[config.mk]
export PLATFORM = asap7
export DESIGN_NAME = gpio_debounce
export DESIGN_NICKNAME = d
export VERILOG_FILES = /design/src/rtl/gpio_debounce_pkg.sv /design/src/rtl/gpio_debounce_bit.sv /design/src/rtl/gpio_debounce.sv
export SDC_FILE = /design/constraint.sdc
export NUM_CORES = 1
export LEC_CHECK = 0
export ABC_AREA = 0
export BUFFER_PORTS_ARGS = -buffer_cell BUFx2_ASAP7_75t_R
export CORE_ASPECT_RATIO = 1.75
export CORE_UTILIZATION = 60
export CORNER = WC
export CTS_CLUSTER_SIZE = 40
export DETAILED_ROUTE_END_ITERATION = 10
export PLACE_DENSITY = 0.83
export SYNTH_ARGS = -nofsm -noshare
export SYNTH_HDL_FRONTEND = slang
export SYNTH_SLANG_ARGS = --single-unit
[constraint.sdc]
# times in ps, capacitances in fF
create_clock -name clk -period 5970 [get_ports clk]
set_clock_uncertainty 15 [all_clocks]
set_input_delay 597 -clock clk [delete_from_list [all_inputs] [get_ports clk]]
set_output_delay 597 -clock clk [all_outputs]
set_load 2 [all_outputs]
[src/rtl/gpio_debounce_pkg.sv]
// Shared definitions for the GPIO switch debouncer: default debounce period
// and the counter type used at the default counter width.
package gpio_defs;

    localparam int unsigned GPIO_CNT_W      = 20;
    localparam int unsigned DEB_CYCLES_10MS = 1_000_000;  // 10 ms at 100 MHz

    typedef logic [GPIO_CNT_W-1:0] gpio_deb_cnt_t;

endpackage

[src/rtl/gpio_debounce_bit.sv]
// Single-bit synchroniser, stability counter and debounced level flop.
// Edge pulse flops exist only when GPIO_DEBOUNCE_IRQ_EN is defined.
module gpio_debounce_bit #(
    parameter int unsigned SYNC_STAGES = 2,
    parameter int unsigned CNT_W       = 20,
    parameter int unsigned DEB_CYCLES  = 1_000_000
) (
    input  logic clk,
    input  logic rst,
    input  logic raw,
    output logic deb,
    output logic rise,
    output logic fall
);

    localparam logic [CNT_W-1:0] CNT_LAST = CNT_W'(DEB_CYCLES - 1);

    logic [SYNC_STAGES-1:0] sync;
    logic                   sync_q;
    logic [CNT_W-1:0]       cnt;

    always_ff @(posedge clk or posedge rst) begin
        if (rst) begin
            sync <= '0;
        end else begin
            sync <= {sync[SYNC_STAGES-2:0], raw};
        end
    end

    assign sync_q = sync[SYNC_STAGES-1];

    // The counter only runs while the synchronised input disagrees with the
    // accepted level; any agreement restarts the stability window.
    always_ff @(posedge clk or posedge rst) begin
        if (rst) begin
            cnt <= '0;
            deb <= 1'b0;
        end else if (sync_q == deb) begin
            cnt <= '0;
        end else if (cnt == CNT_LAST) begin
            deb <= sync_q;
            cnt <= '0;
        end else begin
            cnt <= cnt + 1'b1;
        end
    end

`ifdef GPIO_DEBOUNCE_IRQ_EN
    logic deb_d;

    always_ff @(posedge clk or posedge rst) begin
        if (rst) begin
            deb_d <= 1'b0;
            rise  <= 1'b0;
            fall  <= 1'b0;
        end else begin
            deb_d <= deb;
            rise  <= deb & ~deb_d;
            fall  <= ~deb & deb_d;
        end
    end
`else
    assign rise = 1'b0;
    assign fall = 1'b0;
`endif

endmodule

[src/rtl/gpio_debounce.sv]
// Per-bit synchronise and debounce of board switch pins, with optional sticky
// edge interrupts (enabled by defining GPIO_DEBOUNCE_IRQ_EN).
module gpio_debounce
    import gpio_defs::*;
#(
    parameter int unsigned NUM_IN      = 16,
    parameter int unsigned SYNC_STAGES = 2,
    parameter int unsigned CNT_W       = GPIO_CNT_W,
    parameter int unsigned DEB_CYCLES  = DEB_CYCLES_10MS
) (
    input  logic              clk,
    input  logic              rst,
    input  logic [NUM_IN-1:0] raw_i,
    output logic [NUM_IN-1:0] deb_o,
    output logic [NUM_IN-1:0] rise_o,
    output logic [NUM_IN-1:0] fall_o,
    input  logic [NUM_IN-1:0] irq_en_i,
    input  logic [NUM_IN-1:0] irq_clr_i,
    output logic [NUM_IN-1:0] irq_pend_o,
    output logic              irq_o
);

    logic [NUM_IN-1:0] rise;
    logic [NUM_IN-1:0] fall;

    for (genvar i = 0; i < NUM_IN; i++) begin : g_bit
        gpio_debounce_bit #(
            .SYNC_STAGES (SYNC_STAGES),
            .CNT_W       (CNT_W),
            .DEB_CYCLES  (DEB_CYCLES)
        ) u_bit (
            .clk  (clk),
            .rst  (rst),
            .raw  (raw_i[i]),
            .deb  (deb_o[i]),
            .rise (rise[i]),
            .fall (fall[i])
        );
    end

    assign rise_o = rise;
    assign fall_o = fall;

`ifdef GPIO_DEBOUNCE_IRQ_EN
    logic [NUM_IN-1:0] pend;

    // A new edge wins over a simultaneous clear so no event is lost.
    always_ff @(posedge clk or posedge rst) begin
        if (rst) begin
            pend <= '0;
        end else begin
            pend <= (pend & ~irq_clr_i) | rise | fall;
        end
    end

    assign irq_pend_o = pend;
    assign irq_o      = |(pend & irq_en_i);
`else
    logic unused_irq_inputs;

    assign unused_irq_inputs = ^{irq_en_i, irq_clr_i};
    assign irq_pend_o        = '0;
    assign irq_o             = 1'b0;
`endif

endmodule

[asap7_excerpts/config.mk]
# Some lines of asap7/config.mk
# The design's config.mk overrides what is set with ?=.
export DONT_USE_CELLS          = *x1p*_ASAP7* *xp*_ASAP7*
export DONT_USE_CELLS          += SDF* ICG*
export MIN_ROUTING_LAYER       ?= M2
export MIN_CLK_ROUTING_LAYER   ?= M4
export MAX_ROUTING_LAYER       ?= M7
[asap7_excerpts/tech.lef]
# Some lines of asap7/lef/asap7_tech_1x_201209.lef
LAYER M2
  TYPE ROUTING ;
  DIRECTION HORIZONTAL ;
  WIDTH 0.018 ;
  PITCH 0.045 0.036 ;
END M2
LAYER M3
  TYPE ROUTING ;
  DIRECTION VERTICAL ;
  PITCH 0.036 ;
  WIDTH 0.018 ;
END M3
LAYER M4
  TYPE ROUTING ;
  DIRECTION HORIZONTAL ;
  PITCH 0.048 ;
  WIDTH 0.024 ;
END M4
LAYER M5
  TYPE ROUTING ;
  DIRECTION VERTICAL ;
  PITCH 0.048 ;
  WIDTH 0.024 ;
END M5
LAYER M6
  TYPE ROUTING ;
  DIRECTION HORIZONTAL ;
  PITCH 0.064 ;
  WIDTH 0.032 ;
END M6
LAYER M7
  TYPE ROUTING ;
  DIRECTION VERTICAL ;
  PITCH 0.064 ;
  WIDTH 0.032 ;
  TYPE ROUTING ;
  DIRECTION VERTICAL ;
END M7
# Some lines of asap7/lef/asap7sc7p5t_28_R_1x_220121a.lef
SITE asap7sc7p5t
  CLASS CORE ;
  SIZE 0.054 BY 0.270 ;
END asap7sc7p5t
[asap7_excerpts/setRC.tcl]
# Some lines of asap7/setRC.tcl
# kohm/um and fF/um, for estimates until the routed wires are extracted.
set_layer_rc -layer M2 -resistance 4.62311E-02 -capacitance 1.84542E-01
set_layer_rc -layer M3 -resistance 3.63251E-02 -capacitance 1.53955E-01
set_layer_rc -layer M4 -resistance 2.03083E-02 -capacitance 1.89434E-01
set_layer_rc -layer M5 -resistance 1.93005E-02 -capacitance 1.71593E-01
set_layer_rc -layer M6 -resistance 1.18619E-02 -capacitance 1.76146E-01
set_layer_rc -layer M7 -resistance 1.25311E-02 -capacitance 1.47030E-01
set_wire_rc -signal -resistance 3.23151E-02 -capacitance 1.73323E-01
set_wire_rc -clock -resistance 5.13971E-02 -capacitance 1.44549E-01
[asap7_excerpts/cells.lib]
/* Parts of the Liberty data used for synthesis and timing (excerpt, values as in the source). It
   holds, for a selection of cell families, the type with the most instances after synthesis (run
   1). It also covers part of the worst setup path after synthesis (run 1). Some of that path's arcs
   have their delay table, in full. Further tables are examples, with their first few index points
   only. Units and nominal conditions, the same in each file, are given once. Other cells,
   attributes and tables are omitted. */
/* asap7/lib/NLDM/asap7sc7p5t_INVBUF_RVT_SS_nldm_220122.lib.gz */
library (asap7sc7p5t_INVBUF_RVT_SS_nldm_211120) {
  delay_model : table_lookup;
  capacitive_load_unit (1,ff);
  leakage_power_unit : "1pW";
  time_unit : "1ps";
  voltage_unit : "1V";
  nom_temperature : 100;
  nom_voltage : 0.63;
  operating_conditions (PVT_0P63V_100C) {
    process : 1;
    temperature : 100;
    voltage : 0.63;
  }
  lu_table_template (delay_template_7x7_x1) {
    variable_1 : input_net_transition;
    variable_2 : total_output_net_capacitance;
  }
  cell (BUFx2_ASAP7_75t_R) {
    area : 0.0729;
    pin (Y) {
      direction : output;
      function : "A";
      timing () {
        related_pin : "A";
        timing_sense : positive_unate;
        timing_type : combinational;
        cell_rise (delay_template_7x7_x1) {
          index_1 ("5, 10, 20, 40, 80, 160, 320");
          index_2 ("1.44, 2.88, 5.76, 11.52, 23.04, 46.08, 92.16");
          values ( \
            "24.4071, 29.7048, 39.3654, 58.0474, 95.0163, 168.819, 316.285", \
            "26.3042, 31.6256, 41.1868, 59.9505, 96.839, 170.67, 318.201", \
            "29.897, 35.1704, 44.8399, 63.53, 100.531, 174.337, 321.807", \
            "36.702, 41.9959, 51.6744, 70.2806, 107.291, 181.112, 328.579", \
            "46.8935, 52.3365, 62.1418, 80.8792, 117.768, 191.583, 339.081", \
            "60.9308, 66.7068, 76.5867, 95.437, 132.318, 205.994, 353.48", \
            "79.8397, 86.3696, 96.8407, 115.442, 152.355, 226.391, 373.977" \
          );
        }
      }
    }
    pin (A) {
      direction : input;
      capacitance : 0.5065;
    }
  }
  cell (INVx1_ASAP7_75t_R) {
    area : 0.04374;
    leakage_power () {
      value : 707.158;
    }
    pin (Y) {
      direction : output;
      function : "!A";
      timing () {
        related_pin : "A";
        timing_sense : negative_unate;
        timing_type : combinational;
        cell_rise (delay_template_7x7_x1) {
          index_1 ("5, 10, 20, 40, 80, 160, 320");
          index_2 ("0.72, 1.44, 2.88, 5.76, 11.52, 23.04, 46.08");
          values ( \
            "9.93603, 14.6233, 23.8787, 42.3144, 79.1168, 152.711, 299.817", \
            "11.7055, 16.4251, 25.6911, 44.1006, 80.8881, 154.471, 301.598", \
            "15.21, 20.0288, 29.3156, 47.7034, 84.4857, 158.116, 305.027", \
            "20.1677, 26.8262, 36.9058, 55.3468, 92.0173, 165.379, 312.396", \
            "26.7299, 36.0015, 49.924, 70.5385, 107.323, 180.453, 327.172", \
            "35.0102, 47.861, 67.3146, 96.2208, 137.845, 211.234, 357.597", \
            "45.5214, 63.2034, 89.6068, 130.32, 188.379, 272.288, 419.513" \
          );
        }
      }
    }
    pin (A) {
      direction : input;
      capacitance : 0.578766;
    }
  }
}
/* asap7/lib/NLDM/asap7sc7p5t_SEQ_RVT_SS_nldm_220123.lib */
library (asap7sc7p5t_SEQ_RVT_SS_nldm_220123) {
  lu_table_template (delay_template_7x7) {
    variable_1 : input_net_transition;
    variable_2 : total_output_net_capacitance;
  }
  power_lut_template (passive_power_template_7x1) {
    variable_1 : input_transition_time;
  }
  cell (DFFASRHQNx1_ASAP7_75t_R) {
    area : 0.37908;
    leakage_power () {
      value : 4004.39;
    }
    pin (QN) {
      direction : output;
      function : "IQN";
      timing () {
        related_pin : "CLK";
        timing_sense : non_unate;
        timing_type : rising_edge;
        cell_fall (delay_template_7x7) {
          index_1 ("5, 10, 20, 40, 80, 160, 320");
          index_2 ("0.72, 1.44, 2.88, 5.76, 11.52, 23.04, 46.08");
          values ( \
            "80.3453, 89.6984, 103.894, 124.444, 157.11, 215.258, 327.35", \
            "82.1774, 91.5516, 105.75, 126.286, 158.988, 217.08, 329.112", \
            "85.879, 95.2297, 109.433, 129.978, 162.66, 220.817, 332.963", \
            "92.7843, 102.134, 116.347, 136.878, 169.595, 227.733, 339.94", \
            "103.8, 113.186, 127.4, 147.952, 180.674, 238.76, 350.848", \
            "119.48, 128.851, 143.06, 163.615, 196.357, 254.443, 366.515", \
            "141.763, 151.05, 165.217, 185.76, 218.484, 276.574, 388.898" \
          );
        }
      }
    }
    pin (CLK) {
      direction : input;
      capacitance : 0.433982;
      internal_power () {
        when : "(!D * !RESETN * !SETN * !QN)";
        rise_power (passive_power_template_7x1) {
          index_1 ("5, 10");
          values ( \
            "0.212268, 0.210696" \
          );
        }
      }
    }
    pin (D) {
      direction : input;
      capacitance : 0.527811;
    }
    pin (RESETN) {
      direction : input;
      capacitance : 0.704025;
    }
    pin (SETN) {
      direction : input;
      capacitance : 1.02641;
    }
    ff (IQN,IQNN) {
      clear : "!SETN";
      clocked_on : "CLK";
      next_state : "!D";
      preset : "!RESETN";
    }
  }
}
/* asap7/lib/NLDM/asap7sc7p5t_SIMPLE_RVT_SS_nldm_211120.lib.gz */
library (asap7sc7p5t_SIMPLE_RVT_SS_nldm_211120) {
  power_lut_template (power_template_7x7_x1) {
    variable_1 : input_transition_time;
    variable_2 : total_output_net_capacitance;
  }
  cell (AND3x1_ASAP7_75t_R) {
    area : 0.08748;
    leakage_power () {
      value : 1507.8;
    }
    pin (Y) {
      direction : output;
      function : "(A * B * C)";
      internal_power () {
        related_pin : "C";
        rise_power (power_template_7x7_x1) {
          index_1 ("5, 10, 20");
          index_2 ("0.72, 1.44, 2.88");
          values ( \
            "0.080771, 0.0837725, 0.0868587", \
            "0.0788434, 0.0817782, 0.0848613", \
            "0.0761583, 0.0789073, 0.0819242" \
          );
        }
      }
    }
    pin (A) {
      direction : input;
      capacitance : 0.548668;
    }
    pin (B) {
      direction : input;
      capacitance : 0.511133;
    }
    pin (C) {
      direction : input;
      capacitance : 0.510343;
    }
  }
  cell (NAND2x1_ASAP7_75t_R) {
    area : 0.08748;
    leakage_power () {
      value : 1019.9;
    }
    pin (Y) {
      direction : output;
      function : "(!A) + (!B)";
    }
    pin (A) {
      direction : input;
      capacitance : 0.924899;
    }
    pin (B) {
      direction : input;
      capacitance : 0.924444;
    }
  }
  cell (OR3x1_ASAP7_75t_R) {
    area : 0.08748;
    leakage_power () {
      value : 1201.74;
    }
    pin (Y) {
      direction : output;
      function : "(A) + (B) + (C)";
    }
    pin (A) {
      direction : input;
      capacitance : 0.549179;
    }
    pin (B) {
      direction : input;
      capacitance : 0.510903;
    }
    pin (C) {
      direction : input;
      capacitance : 0.511424;
    }
  }
}
=== After elaboration in Yosys (flattened, before gate mapping) ===
Cells that the tools add are included.

* Register bits: 368
* Input port bits: 50

* $add $sub $neg: 16
* Eq/ne operators: 32
* Multiplexer cells: 32
* Bitwise gates (word level): 16
* Reductions and logical operators: 16

{| class="wikitable"
|+ Operators by type and width
! operator !! count
|-
| two-way mux 20 bit || 32
|-
| adder 20 x 1 -> 20 bit, second input constant || 16
|-
| equality test 20 bit, second input constant || 16
|-
| AND reduction 2 bit || 16
|-
| equality test 1 bit || 16
|-
| NOT 1 bit || 16
|}

=== Logic depth before layout (Yosys ltp) ===
Gate-level depths: netlist (run 1).

* Word-level depth: 3
* Mapped depth: 7
* Depth with buffers taken out: 5

=== Hierarchy ===
Synthesis (run 1) repeated with hierarchy kept, for this count alone.

* Cell total of the unflattened synthesis: 1874
* Area total of the unflattened synthesis: 287.751 sq um

{| class="wikitable"
|+ Modules (own cells, without submodules)
! module !! times used !! cells each !! area each (sq um) !! seq. area each (sq um)
|-
| gpio_debounce_bit || 16 || 116 || 17.904 || 8.719
|-
| gpio_debounce || 1 || 18 || 1.283 || 0.000
|}

=== Least setup slack after synthesis (run 1) ===
OpenSTA, ideal clock, no wires.

* Path kind: flip-flop to output port
* Start point: reg g_bit[14].u_bit.deb
* End point: out deb_o[14]
* Arrival time: 152.3 ps
* Setup slack: 5205.7 ps
* Cell stages (with the launch flop): 3
* Buffers on the path: 1
* Cells stage by stage: DFFASRHQNx1 INVx1 BUFx2

{| class="wikitable"
|+ RTL lines
! element !! RTL line !! text
|-
| start: declaration || gpio_debounce_bit.sv:11 || <nowiki>output logic deb,</nowiki>
|-
| start signal: assignment || gpio_debounce_bit.sv:41 || <nowiki>deb <= sync_q;</nowiki>
|-
| end: declaration || gpio_debounce.sv:14 || <nowiki>output logic [NUM_IN-1:0] deb_o,</nowiki>
|}

No word-level cell between the ends.

=== Use of the excerpt's cells after synthesis (run 1) ===
{| class="wikitable"
|+ Cells by type
! library cell !! count !! area of all instances (sq um)
|-
| DFFASRHQNx1 || 368 || 139.501
|-
| AND3x1 || 224 || 19.596
|-
| NAND2x1 || 175 || 15.309
|-
| OR3x1 || 124 || 10.848
|-
| INVx1 || 102 || 4.461
|-
| BUFx2 || 99 || 7.217
|-
| types not in the excerpt (23) || 553 || 60.478
|-
| all cells || 1645 || 257.410
|}

=== Slew, load and delay along the worst setup path after synthesis (run 1) ===
OpenSTA, ideal clock, no wires.

* Path kind: flip-flop to output port
* Clock arrival at the launching flip-flop: 0.0 ps

{| class="wikitable"
|+ Arcs
! library cell !! arc !! transitions !! slew at the input (ps) !! fanout !! load (fF) !! cell delay (ps) !! arrival at the output (ps)
|-
| DFFASRHQNx1 || CLK->QN || rise->fall || 0.0 || 3 || 2.50 || 98.3 || 98.3
|-
| INVx1 || A->Y || fall->rise || 56.1 || 1 || 0.51 || 20.5 || 118.8
|-
| BUFx2 || A->Y || rise->rise || 24.3 || 1 || 2.00 || 33.4 || 152.3
|}

* Arrival time: 152.3 ps
* Data required time: 5358.0 ps
* Setup slack: 5205.7 ps

==> results of run 1 <==
-- where the power goes --
group / total (W) / switching [W] / internal [W]
Clock: 0.0000377 / 0.0000190 / 0.0000185
Sequential: 0.0000357 / 0.000000990 / 0.0000341
Combinational: 0.00000740 / 0.00000403 / 0.00000157
-- cells in the mapped netlist (5+ instances only) --
cell type | number | area, sq um
NAND2x1 | 175 | 15.3
BUFx2 | 99 | 7.22
OAI21x1 | 63 | 7.35
OR3x1 | 124 | 10.8
AND4x1 | 36 | 3.67
NOR2x1 | 56 | 4.90
INVx1 | 102 | 4.46
XNOR2x2 | 25 | 4.01
AND5x1 | 14 | 1.63
OR4x1 | 69 | 7.04
AND2x2 | 91 | 7.96
DFFASRHQNx1 | 368 | 140
OA21x2 | 15 | 1.53
XOR2x2 | 63 | 10.1
AND3x1 | 224 | 19.6
AO21x1 | 7 | 0.612
OR5x1 | 33 | 3.85
OR2x2 | 60 | 5.25
OA211x2 | 5 | 0.583
-- per-stage QoR --
step                      utilization [%]  setup slack (ps)  instances  total power, W  hold WS, ps
after floorplan                         -              3557       2060       0.0000438         52.2
after global placement               65.0              4797       2195       0.0000437         52.6
after detailed placement             65.0              4788       2195       0.0000439         53.0
after CTS                            66.7              4916       2228       0.0000812         50.4
after global routing                 66.7              4878       2228       0.0000832         51.5
final                                66.7              4923       2228       0.0000808         50.1
-- path summary, 6_finish.rpt --
| check | startpoint | depth (start not counted) | slack (ps) | endpoint |
|---|---|---|---|---|
| min in group asynchronous | rst | 2 | 497 | g_bit[14].u_bit.cnt[5] |
| max reg2reg | g_bit[4].u_bit.cnt[0] | 5 | 5396 | g_bit[4].u_bit.cnt[15] |
| max | rst | 5 | 4923 | g_bit[2].u_bit.cnt[15] |
| min reg2reg | g_bit[5].u_bit.sync[0] | 1 | 50 | g_bit[5].u_bit.sync[1] |
| min | g_bit[5].u_bit.sync[0] | 1 | 50 | g_bit[5].u_bit.sync[1] |
| max in group clk | g_bit[6].u_bit.deb | 2 | 5056 | deb_o[6] |
-- kinds of logic after synthesis --
kind of cell	after synthesis	synth area share [%]
buf+inv	206	4.73
flops	368	54.2
xor+xnor	90	5.62
compound gates	95	4.22
other cells	2	0.0340
simple gates	884	31.2
-- flip-flops by register name, indices dropped and copies added, names as in the netlist --
signal,count
g_bit.u_bit.sync,32
g_bit.u_bit.cnt,320
g_bit.u_bit.deb,16
-- routing by layer --
layer / up-vias / track usage, % / wire length, um
M1: 5860 / - / -
M2: 9041 / 19.8 / 1300
M3: 765 / 21.5 / 2250
M4: 48 / 1.67 / 307
M5: 0 / 1.38 / 61
M6: 0 / 0 / 0
M7: - / 0 / 0
-- worst max-delay path, stage by stage --
cell and delay (ps):
BUFx2 28, INVx4 78, BUFx5 143, BUFx6f 123
BUFx6f 124
-- cell type report --
class,count,area share [%]
multi-input combinational,1069,37.2
timing repair buffer,37,1.02
clock buffer,24,2.30
tap,202,2.07
inverter,102,1.59
tie,417,6.42
sequential,368,49.1
clock inverter,9,0.272
==> results.toml, run 1 <==
[clock_network]
cts_root_buf = "BUFx8"
cts.sinks = 368
cts_tree = "done"
postCtsSetupBuffers = 0
cts_resized = 0
max-clock-path-buffers = 3
htreeDepth = 1
clkTransAtPathRegs_ps = 25
cts_made_buffers = 19
clock_latency_ps = 128
cts_hold_buf = 0

[worst_setup_path]
worstPathArrival_ps = 1178
crit_required_ps = 6101
worstSetupPathType = "input pin to asynchronous set/reset pin"
cp-end-kind = "asynchronous set/reset pin"
path_max_fanout = 98
cp-start-kind = "input pin"

[cells_and_area]
multiInputGateArea_sq_um = 106
area_delta_synth_final_pct = 10.3
final_cell_mix = "DFFASRHQNx1 (368), TIEHIx1 (368), AND3x1 (224), NAND2x1 (175), OR3x1 (124)"
n_antenna_cell = 0
stdcell_area_sq_um = 284
fillers = 2123
ff_latch_area_sq_um = 140
fin_nets = 2064
drive_gt1_share_pct = 16.4

[drt]
vias = 15700
drc = 0
drt_pass1_iterations = 6
routed_wl_um = 3920
vias_per_cell = 7.05
antenna_left = 0
drt_iter0_markers = 419
routedWlPerCell_um = 1.76

[die]
ios = 115
dieArea_sq_um = 519
die_y_um = 29.4
die_x_um = 17.7
rows = 101
initial_core_util_pct = 60.5
core_sq_um = 426

[power]
power.density_nw_per_um2 = 285
vdd_drop_max_mv = 0.334
p_leak_nw = 2650

[timing]
rsz0062_at_grt = "no"
period_minus_slack_ps = 1047
finalMaxSlewViolations = 0
fmax_mhz = 955
final_hold_viol_count = 0
finalCritPeriodShare_pct = 17.5
relSlewSlack_pct = 4.73
setup_tns_ps = 0
finalSetupViolations = 0
worstMarginPinSlew_ps = 305

[status]
status = "finished, final reports clean"

[place]
io_buffers = 33
gp_congestion = 0.550
hpwlAfterDp_um = 2740
placed_area_sq_um = 277

[logic_synthesis]
syn-cell-area_sq_um = 257
syn_inst = 1645
avgSynthCellArea_sq_um = 0.156
seq_area_frac_synth_pct = 54.2
synth_ff_type = "DFFASRHQNx1"
synthArstFlopShare_pct = 100
synth-seq-cells = 368
synth_warnings = 1
yosysUniqueCellTypes = 29

[min_path]
hp-class = "flop to flop"

[flow_run]
max_cap_viol_count = 0

[grt]
grt_remaining_overflow = 0
grt_pass1_vias = 15200
grt_pass1_wl_um = 6690
grt_max_degree = 99
grt_util_all_layers_pct = 9.15
No activity file was read; power rests on OpenSTA's default activity.
==> inputs of run 2 (changes only) <==
Settings changed: ABC_AREA 0 to 1, PLACE_DENSITY 0.83 to 0.82.
Clock period 5970 ps to 1055 ps, I/O delays scaled along.
==> results.toml, run 2 <==
[status]
status = "finished, final reports clean"

[logic_synthesis]
ys_top_cells_by_area = "DFFASRHQNx1 (43%), NOR2x1 (11%), NAND2x1 (7.5%), NAND3x1 (5.7%), AOI21x1 (4.9%)"
syn_inst = 2309
avgSynthCellArea_sq_um = 0.140
synth_top_area_share_pct = 43.3
yosysMostFrequentCell = "NOR2x1"
synth_ff_type = "DFFASRHQNx1"
synth-seq-cells = 368
syn-cell-area_sq_um = 322
yosysTopAreaCell = "DFFASRHQNx1"
yosysUniqueCellTypes = 32
synth_common_cells = "NOR2x1 (394), DFFASRHQNx1 (368), INVx1 (283)"
seq_area_frac_synth_pct = 43.3
synth_warnings = 1
synthArstFlopShare_pct = 100

[power]
power.density_nw_per_um2 = 1310
p_total_w = 0.000463
vdd_drop_max_mv = 1.29
p_leak_nw = 3130

[worst_setup_path]
crit_start = "g_bit[13].u_bit.sync[1]"
cp-start-kind = "flop"
reg2reg_slack_ps = 626
cpPeakStageDelay_ps = 97
cp_slowest_cell = "DFFASRHQNx1"
timing.rr.end = "g_bit[13].u_bit.cnt[17]"
rr_worst_depth = 4
cp-end-kind = "flop"
worstSetupPathType = "flop to flop"
path_max_fanout = 11
crit_required_ps = 1130
crit_end = "g_bit[13].u_bit.cnt[17]"
r2r_start = "g_bit[13].u_bit.sync[1]"
worstPathArrival_ps = 504
crit_chain = "XNOR2x2, INVx1, OAI21x1, AOI21x1"

[grt]
grtUsagem3_pct = 24.5
m2_usage_pct = 19.2
use_m4_pct = 1.31
grt_max_degree = 91
grt_pass1_wl_um = 8690
grt_remaining_overflow = 0
grt_pass1_vias = 19700
busiest_layer = "M3"
grt_util_all_layers_pct = 9.69

[drt]
vias_per_cell = 6.56
drt_iter0_markers = 384
routed-wl-m4_um = 275
drt_pass1_iterations = 4
vias = 19500
wl_m3_um = 3040
routed_wl_um = 5010
routedWlPerCell_um = 1.69
drc = 0
antenna_left = 0
drt-m2-wl_um = 1630

[cells_and_area]
fin_nets = 2785
drive_gt1_share_pct = 13.8
mostFrequentLayoutCell = "NOR2x1"
final_cells = 2972
final_cell_mix = "NOR2x1 (394), DFFASRHQNx1 (368), TIEHIx1 (368), INVx1 (282), NAND2x1 (276)"
n_antenna_cell = 0
largest_reg_flops = 320
regMostFlops = "g_bit.u_bit.cnt"
reg_top3 = "g_bit.u_bit.cnt (320), g_bit.u_bit.sync (32), g_bit.u_bit.deb (16)"
area_delta_synth_final_pct = 9.99

[min_path]
hp-class = "input pin to flop"
min-delay-start = "raw_i[9]"

[timing]
period_minus_slack_ps = 429
relSlewSlack_pct = 20.7
finalCritPeriodShare_pct = 40.7
finalMaxSlewViolations = 0
fmax_mhz = 2330
setup_tns_ps = 0
hold_slack_ps = 11.8
final_hold_viol_count = 0
worstMarginPinSlew_ps = 254
rsz0062_at_grt = "no"
finalSetupViolations = 0

[die]
die_y_um = 32.7
core_sq_um = 532
die_x_um = 19.5
dieArea_sq_um = 637
rows = 113
initial_core_util_pct = 60.6
ios = 115

[clock_network]
cts_tree = "done"
postCtsSetupBuffers = 0
max-clock-path-buffers = 3
cts_made_buffers = 20
htreeDepth = 1
clock_latency_ps = 130
cts.sinks = 368
clkTransAtPathRegs_ps = 27
cts_root_buf = "BUFx8"

[place]
hpwlAfterDp_um = 3770
io_buffers = 33
gp_congestion = 0.555
dp_cells = 2907

[flow_run]
max_cap_viol_count = 0
-- run 2: cell count changes after synthesis, moves of 51 or more --
cell and delta:
INVx1 +181, AO21x1 +104, NAND2x1 +101, OR3x1 -123, OR4x1 -66, NAND3x1 +115
NOR2x1 +338, XOR2x2 -51, AND3x1 -79, AOI21x1 +132
-- run 2: area by class of cell --
class / instances / area, sq um
timing repair buffer: 69 / 5.23
clock buffer: 29 / 7.58
fill: 2737 / 178
sequential: 368 / 140
inverter: 314 / 14.4
tap: 226 / 6.59
tie: 417 / 18.2
multi-input combinational: 1545 / 162
clock inverter: 4 / 0.569
-- run 2: through the flow --
stage	worst slack (ps)	cell area, sq um	util (%)
after detailed placement	630	344	64.6
final	626	354	66.6
after global placement	635	344	64.6
after floorplan	47.5	340	-
after CTS	619	354	66.6
after global routing	612	354	66.6
-- run 2: worst max-delay path: cells and delay by family, from the launching register on --
family / cells / cell delay (ps)
AOI/OAI and AO/OA: 2 / 128
DFF: 1 / 97
xor gates and xnor gates: 1 / 74
buffers and inverters: 1 / 74
-- run 2: cells by family (layout without fill, tap and decap cells) --
family / after synthesis / after routing / share of synthesized area [%]
and+or+nand+nor: 1143 / 1143 / 36.4
buffers and inverters: 394 / 416 / 6.31
DFF: 368 / 368 / 43.3
AOI/OAI and AO/OA: 355 / 355 / 11.6
xor gates and xnor gates: 47 / 47 / 2.34
other: 2 / 417 / 0.0271
-- run 2: what timing repair did --
| action | in CTS | in global routing |
|---|---|---|
| gates resized for setup | 0 | 0 |
| endpoints found under the hold margin | 16 | 0 |
| hold buffers | 32 | 0 |
-- run 2: how the worst min path moves through the flow --
stage | slack (ps) | cells after the start | to
2_1_floorplan | 52 | 1 | g_bit[0].u_bit.sync[1]
3_3_place_gp | 53 | 1 | g_bit[0].u_bit.sync[1]
3_5_place_dp | 53 | 1 | g_bit[8].u_bit.sync[1]
4_1_cts | 5 | 3 | g_bit[5].u_bit.sync[0]
5_1_grt | 4 | 3 | g_bit[15].u_bit.sync[0]
6_report | 12 | 3 | g_bit[9].u_bit.sync[0]
-- run 2: per-layer routing --
| layer | share of wire (%) | up-vias |
|---|---|---|
| M1 | - | 7681 |
| M2 | 33 | 11100 |
| M3 | 61 | 649 |
| M4 | 5.5 | 58 |
| M5 | 1.3 | 0 |
| M6 | 0 | 0 |
| M7 | 0 | - |
-- run 2: power breakdown --
group,leakage [nW],switching (W),internal [W],total [W]
Sequential,696,0.00000424,0.000192,0.000197
Combinational,2260,0.0000279,0.00000906,0.0000392
Clock,167,0.000108,0.000119,0.000227
==> inputs of run 3 (changes only) <==
Clock period 1055 ps to 395 ps, I/O delays scaled along.
==> results.toml, run 3 (synthesis gave the netlist of run 2 again) <==
[grt]
busiest_layer = "M3"
grtUsagem3_pct = 26.9
grt_pass1_vias = 21300
m2_usage_pct = 19.8
grt_max_degree = 71
grt_pass1_wl_um = 9220
grt_util_all_layers_pct = 10.4
use_m4_pct = 1.31
grt_remaining_overflow = 0

[cells_and_area]
drive_gt1_share_pct = 24.4
stdcell_area_sq_um = 383
area_delta_synth_final_pct = 18.9
final_cell_mix = "BUFx2 (424), NOR2x1 (392), DFFASRHQNx1 (368), TIEHIx1 (368), INVx1 (281)"
n_antenna_cell = 0
postLayoutCoreUtil_pct = 72.0
fin_nets = 3160
regMostFlops = "g_bit.u_bit.cnt"
reg_top3 = "g_bit.u_bit.cnt (320), g_bit.u_bit.sync (32), g_bit.u_bit.deb (16)"
mostFrequentLayoutCell = "BUFx2"
largest_reg_flops = 320
fillers = 2602

[die]
die_y_um = 32.7
initial_core_util_pct = 60.6
rows = 113
ios = 115
die_x_um = 19.5
dieArea_sq_um = 637
core_sq_um = 532

[worst_setup_path]
cp-end-kind = "flop"
crit_required_ps = 470
cp-start-kind = "flop"
path_max_fanout = 7
worstSetupPathType = "flop to flop"
worstPathArrival_ps = 465

[drt]
vias = 21100
drt_iter0_markers = 438
drc = 0
vias_per_cell = 6.32
drt_pass1_iterations = 4
routed_wl_um = 5470
routedWlPerCell_um = 1.63
antenna_left = 0

[power]
vdd_drop_max_mv = 3.29
power.density_nw_per_um2 = 3200
p_total_w = 0.00122
p_leak_nw = 3690

[clock_network]
cts_root_buf = "BUFx8"
htreeDepth = 1
max-clock-path-buffers = 3
clkTransAtPathRegs_ps = 24
cts.sinks = 368
cts_made_buffers = 20
clock_latency_ps = 129
cts_tree = "done"

[min_path]
hp-class = "input pin to asynchronous set/reset pin"

[timing]
rsz0062_at_grt = "yes"
final_hold_viol_count = 0
finalMaxSlewViolations = 0
fmax_mhz = 2560
relSlewSlack_pct = 50.8
finalCritPeriodShare_pct = 98.8
worstMarginPinSlew_ps = 157
setup_tns_ps = 0
finalSetupViolations = 0
period_minus_slack_ps = 390

[place]
gp_congestion = 0.565
placed_area_sq_um = 365
hpwlAfterDp_um = 4130
io_buffers = 33

[status]
status = "finished, final reports clean"

[flow_run]
max_cap_viol_count = 0
[run 3: cell types whose count changed in the layout (fill, tap and decap cells not counted), sizes merged]
| cell | change |
|---|---|
| INV | -1 |
| BUF | +373 |
[run 3: routing by layer]
layer	routed length [um]	part of all wire, %
M2	1720	31
M6	0	0
M3	3360	61
M5	83	1.5
M4	311	5.7
M7	0	0
[run 3: repair_timing]
item                                   in CTS  in global routing
pin swaps                                   2                 26
setup buffers                               0                 48
setup endpoints to repair                   1                 84
endpoints found under the hold margin      86                  0
hold buffers                               83                  0
[run 3: path summary, 6_finish.rpt]
kind	start	endpoint	slack (ps)	cells past startpoint
max	g_bit[12].u_bit.cnt[0]	g_bit[12].u_bit.cnt[15]	5	6
min	rst	g_bit[5].u_bit.cnt[1]	15	5
max reg2reg	g_bit[12].u_bit.cnt[0]	g_bit[12].u_bit.cnt[15]	5	6
min reg2reg	g_bit[2].u_bit.sync[0]	g_bit[2].u_bit.sync[1]	46	1
max in group asynchronous	rst	g_bit[12].u_bit.cnt[18]	253	5
min in group clk	raw_i[3]	g_bit[3].u_bit.sync[0]	25	6
[run 3: critical path, stage by stage, from the launching register on]
cell         delay (ps)
DFFASRHQNx1         113
NOR2x2               40
NAND2x2              43
NOR3x1               43
INVx1                36
OA21x2               44
NOR2x1               15
[run 3: layout make-up]
cell class	count	area (sq um)	area share [%]
Inverter	314	14.7	3.84
Tie cell	417	18.2	4.76
Sequential cell	368	140	36.4
Multi-Input combinational cell	1545	163	42.6
Timing Repair Buffer	444	33.3	8.71
Clock inverter	3	0.233	0.0609
Clock buffer	27	7.07	1.85
Tap cell	226	6.59	1.72
[run 3: stage by stage]
stage / setup WS, ps / cells / hold WS [ps]
floorplan: 0.407 / 2724 / 5.64
global placement: 9.57 / 3183 / 31.3
detailed placement: -0.142 / 3183 / 31.4
CTS: -0.324 / 3296 / 12.8
global route: -4.21 / 3344 / 15.5
finish: 4.90 / 3344 / 15.1
[run 3: report_power, final]
part / leakage (nW) / internal (W) / total (W) / switching, W
logic: 2840 / 0.0000372 / 0.000121 / 0.0000811
registers: 696 / 0.000513 / 0.000524 / 0.0000101
clock network: 154 / 0.000295 / 0.000580 / 0.000285
